## config.mk

```make
export PLATFORM = asap7
export DESIGN_NAME = squeeze_serializer
export DESIGN_NICKNAME = d
export VERILOG_FILES = /design/src/rtl/squeeze_serializer.sv
export SDC_FILE = /design/constraint.sdc
export NUM_CORES = 1
export LEC_CHECK = 0
export ABC_AREA = 1
export BUFFER_PORTS_ARGS = -buffer_cell BUFx2_ASAP7_75t_R
export CORE_MARGIN = 2.5
export CORE_UTILIZATION = 55
export CORNER = WC
export CTS_CLUSTER_SIZE = 8
export DETAILED_ROUTE_END_ITERATION = 10
export PLACE_DENSITY = 0.8
export SLEW_MARGIN = 20
export SYNTH_ARGS = -nofsm -noshare
export SYNTH_HDL_FRONTEND = slang
export SYNTH_SLANG_ARGS = --single-unit
```

## constraint.sdc

```tcl
# times in ps, capacitances in fF
create_clock -name clk -period 670 [get_ports clk]
set_input_delay 67 -clock clk [delete_from_list [all_inputs] [get_ports clk]]
set_output_delay 67 -clock clk [all_outputs]
set_load 5 [all_outputs]
```

## src/rtl/squeeze_serializer.sv

```systemverilog
// Sponge squeeze serializer: splits INWIDTH blocks into OUTWIDTH words, LS word first, and requests more blocks until out_len words are sent.
// Latency: first word one cycle after the block is accepted. Backpressure: out_ready=0 holds the current word.
module squeeze_serializer #(
  parameter int INWIDTH  = 256,
  parameter int OUTWIDTH = 8,
  parameter int LENWIDTH = 16
) (
  input  logic                clk,
  input  logic                clear_n,
  input  logic                start,
  input  logic [LENWIDTH-1:0] out_len,
  output logic                squeeze_req,
  input  logic [INWIDTH-1:0]  block_in,
  input  logic                block_valid,
  output logic                block_ready,
  output logic [OUTWIDTH-1:0] serial_out,
  output logic                out_valid,
  input  logic                out_ready,
  output logic                busy,
  output logic                done
);

  localparam int N  = INWIDTH / OUTWIDTH;
  localparam int CW = (N > 1) ? $clog2(N) : 1;

  typedef enum logic [1:0] {IDLE, WAIT_BLK, SHIFT} state_t;

  state_t              state_q, state_d;
  logic [INWIDTH-1:0]  shreg_q;
  logic [LENWIDTH-1:0] rem_q;
  logic [CW-1:0]       wcnt_q;
  logic                load_len, load_blk, take_word, req_d, done_d;

  always_comb begin
    state_d   = state_q;
    load_len  = 1'b0;
    load_blk  = 1'b0;
    take_word = 1'b0;
    req_d     = 1'b0;
    done_d    = 1'b0;
    case (state_q)
      IDLE: begin
        if (start) begin
          if (out_len != '0) begin
            load_len = 1'b1;
            req_d    = 1'b1;
            state_d  = WAIT_BLK;
          end else begin
            done_d = 1'b1;
          end
        end
      end
      WAIT_BLK: begin
        if (block_valid) begin
          load_blk = 1'b1;
          state_d  = SHIFT;
        end
      end
      SHIFT: begin
        if (out_ready) begin
          take_word = 1'b1;
          // Length exhaustion wins over block exhaustion so no spare block is requested.
          if (rem_q == LENWIDTH'(1)) begin
            done_d  = 1'b1;
            state_d = IDLE;
          end else if (wcnt_q == CW'(N - 1)) begin
            req_d   = 1'b1;
            state_d = WAIT_BLK;
          end
        end
      end
      default: state_d = IDLE;
    endcase
  end

  assign block_ready = (state_q == WAIT_BLK);
  assign out_valid   = (state_q == SHIFT);
  assign busy        = (state_q != IDLE);
  assign serial_out  = shreg_q[OUTWIDTH-1:0];

  always_ff @(posedge clk or negedge clear_n) begin
    if (!clear_n) state_q <= IDLE;
    else          state_q <= state_d;
  end

  always_ff @(posedge clk or negedge clear_n) begin
    if (!clear_n) begin
      shreg_q     <= '0;
      rem_q       <= '0;
      wcnt_q      <= '0;
      squeeze_req <= 1'b0;
      done        <= 1'b0;
    end else begin
      squeeze_req <= req_d;
      done        <= done_d;
      if (load_len) rem_q <= out_len;
      if (load_blk) begin
        shreg_q <= block_in;
        wcnt_q  <= '0;
      end
      if (take_word) begin
        shreg_q <= shreg_q >> OUTWIDTH;
        wcnt_q  <= wcnt_q + 1'b1;
        if (rem_q != '0) rem_q <= rem_q - 1'b1;
      end
    end
  end

endmodule
```

==> summary.md <==
| Metric | Value |
|---|---|
| Post-CTS setup buffer count | `0` |
| Final Setup Violations | `0` |
| Async SR Flop Fraction | `100%` |
| Max_cap viols | `0` |
| Remaining global-route overflow | `0` |
| M2 usage | `24.8%` |
| Clock transition at the registers of the reported paths | `20 ps` |
| ANT nets after route | `0` |
| GRT Util Overall | `11.6%` |
| Placer's final routability congestion estimate | `0.571` |
| Via count | `19000` |
| Max Buffers Root-to-Sink | `3` |
| TritonCTS clock tree | `built` |
| R2R Path Start | `state_q[1]` |
| Top Usage Layer GRT | `M2` |
| Max_slew headroom | `roughly a quarter` |
| Die H | `24.3 microns` |
| Slew Viols, Final | `0` |
| Root buffer cell | `BUFx4` |
| Fin. Hold Viols | `0` |
| M3 GRT Util | `between 20% and 30%` |
| Worst-Skew Late Latency | `143 ps` |
| RSZ-0062 raised after global routing | `no` |
| Cells after Synth | `roughly 1400` |
| Hold Path Stages | `6` |
| CTS Buf Count | `41` |
| Leakage | `approximately 2500 nW` |
| Post-route DRC | `0` |
| Area leader, netlist | `DFFASRHQNx1` |
| Largest net degree at the start of global routing | `between 100 and 150` |
| Yosys warnings | `1` |
| Hpwl dp | `roughly 3700 microns` |
| H-tree lvl count | `2` |
| Hold_sp | `out_len[11]` |
| CP Max Fanout | `11` |
| Fillers | `1507` |
| CP startpoint kind | `flop` |
| Peak supply drop | `2.22 mV` |
| Mean routed wirelength per cell | `2.47 microns` |
| Power Density | `6030 nW/um^2` |
| Mapped cell area | `206 sq um` |
| Drt pass-1 iters | `5` |
| Peak Freq | `1730 MHz` |
| Sequential Area | `107 sq um` |
| Min Tclk post-route | `about 580 ps` |
| Worst path required time | `approximately 800 ps` |
| Initial DRC Count | `1085` |
| CP startpoint | `state_q[1]` |
| Setup crit end kind | `flop` |
| FP Rows | `70` |
| Slew @ Worst Pin | `approximately 240 ps` |
| Setup CP Type | `reg2reg` |
| Vias in the first global route | `16400` |
| CTS sink cnt | `281` |
| Register area share after synthesis | `51.8%` |
| Pre-CTS setup slack | `88.1 ps` |
| # hold bufs at CTS | `404` |
| Total die area | `approximately 590 sq um` |
| Global Route M4 Usage | `4.40%` |
| Vias per Instance | `approximately 7.4` |
| Input/output buffers | `about 290` |
| Setup TNS | `0 ps` |
| R2R depth | `7` |
| Area growth from synthesis to layout | `38.1%` |
| First-pass GRT wire length | `8910 microns` |
| Final WL | `6340 microns` |
| Clock skew | `10.5 ps` |
| Synth cell types | `30` |
| Critical path data arrival time | `708 ps` |
| Post-synth top cells | `INVx1 (284), DFFASRHQNx1 (281), AND3x1 (255), AO221x1 (248), BUFx2 (107)` |
| Fraction of layout cells with a size suffix above 1 | `39.2%` |
| HP Class | `in2reg` |
| Mean Syn Cell Area | `0.150 sq um` |
| # diodes | `0` |
| Yosys top cell area share | `between 50% and 60%` |
| Synth Register Bits | `281` |
| Setup ws final | `93.4 ps` |
| Count leader, synth | `INVx1` |
| Die width | `24.3 microns` |
| Layout Nets | `2699` |
| Synth area leaders | `DFFASRHQNx1 (52%), AO221x1 (18%), AND3x1 (11%), INVx1 (6.0%), BUFx2 (3.8%)` |
| Initial Utilization | `56.4%` |
| Fin crit share | `86.1%` |
| Outcome | `finished, final reports clean` |
| Multi-input logic area | `75.8 sq um` |
| I/O pins | `290` |
| Primary FF master, synth | `DFFASRHQNx1` |
| Core area | `364 sq um` |
==> final timing paths <==
| path | to | slack (ps) |
|---|---|---|
| worst max-delay path | rem_q[13] | 93 |
| worst min-delay path | rem_q[11] | 10 |
| worst max register to register | rem_q[13] | 93 |
| worst min register to register | rem_q[6] | 95 |
| max in group asynchronous | shreg_q[161] | 570 |
| min in group asynchronous | shreg_q[30] | 35 |
==> flip-flops by register name (all words and copies together) (netlist names) <==
name         cells
squeeze_req      1
state_q          2
wcnt_q           5
done             1
shreg_q        256
rem_q           16
==> logic make-up (layout without fill, tap and decap cells) <==
| logic type | after synthesis | in the layout | share of synthesized area (%) |
|---|---|---|---|
| xor gates and xnor gates | 9 | 9 | 0.702 |
| other | 1 | 281 | 0.0213 |
| and+or+nand+nor | 350 | 350 | 15.4 |
| buffers and inverters | 424 | 1199 | 11.3 |
| AOI/OAI and AO/OA | 305 | 305 | 20.8 |
| DFF | 281 | 281 | 51.8 |
==> metal layers <==
layer  routed length (microns)  up-vias
M7                           0        -
M6                           9        0
M5                         457       10
M4                        1160      337
M3                        3030     2443
M2                        1680     9645
M1                           -     6597
==> where the power goes <==
part | internal (mW) | total, mW | switching (mW)
combinational | 0.315 | 0.713 | 0.396
sequential | 0.632 | 0.700 | 0.0674
clock | 0.165 | 0.299 | 0.134
==> layout make-up <==
cell class	count	share of cell area, %
clock buffer	44	2.58
clock inverter	2	0.0565
inverter	289	4.52
multi-input combinational	664	26.7
sequential	281	37.5
tap	140	1.44
tie	281	4.33
timing repair buffer	864	22.8
==> worst max-delay path, cell delays in order (launching register included) <==
cell and delay (ps):
DFFASRHQNx1 125, INVx2 27, AND3x1 84, INVx1 41, AOI21x1 122, NOR2x2 95
NAND2x1 49, NAND2x2 17
==> cell usage in the layout, fill, tap and decap left out, drive strengths merged, types with 4 or more instances in the layout <==
| cell | instances |
|---|---|
| NAND2 | 51 |
| AO221 | 248 |
| XOR2 | 7 |
| OA21 | 5 |
| AND2 | 10 |
| DFFASRHQN | 281 |
| TIEHI | 281 |
| OR3 | 4 |
| AOI21 | 13 |
| BUF | 908 |
| OAI21 | 24 |
| INV | 291 |
| AND3 | 255 |
| NOR2 | 26 |
| AO32 | 11 |
==> metrics by stage <==
step                area [sq um]  instances  hold slack [ps]  power [mW]  util, %
floorplan                    218       1650             38.8        1.26        -
global placement             235       1969             90.2        1.32     64.6
detailed placement           236       1971             95.6        1.34     64.7
CTS                          273       2421            -37.5        1.67     74.9
global route                 284       2565             1.77        1.76     77.9
finish                       284       2565             10.0        1.71     77.9
No activity file was read; power rests on OpenSTA's default activity.
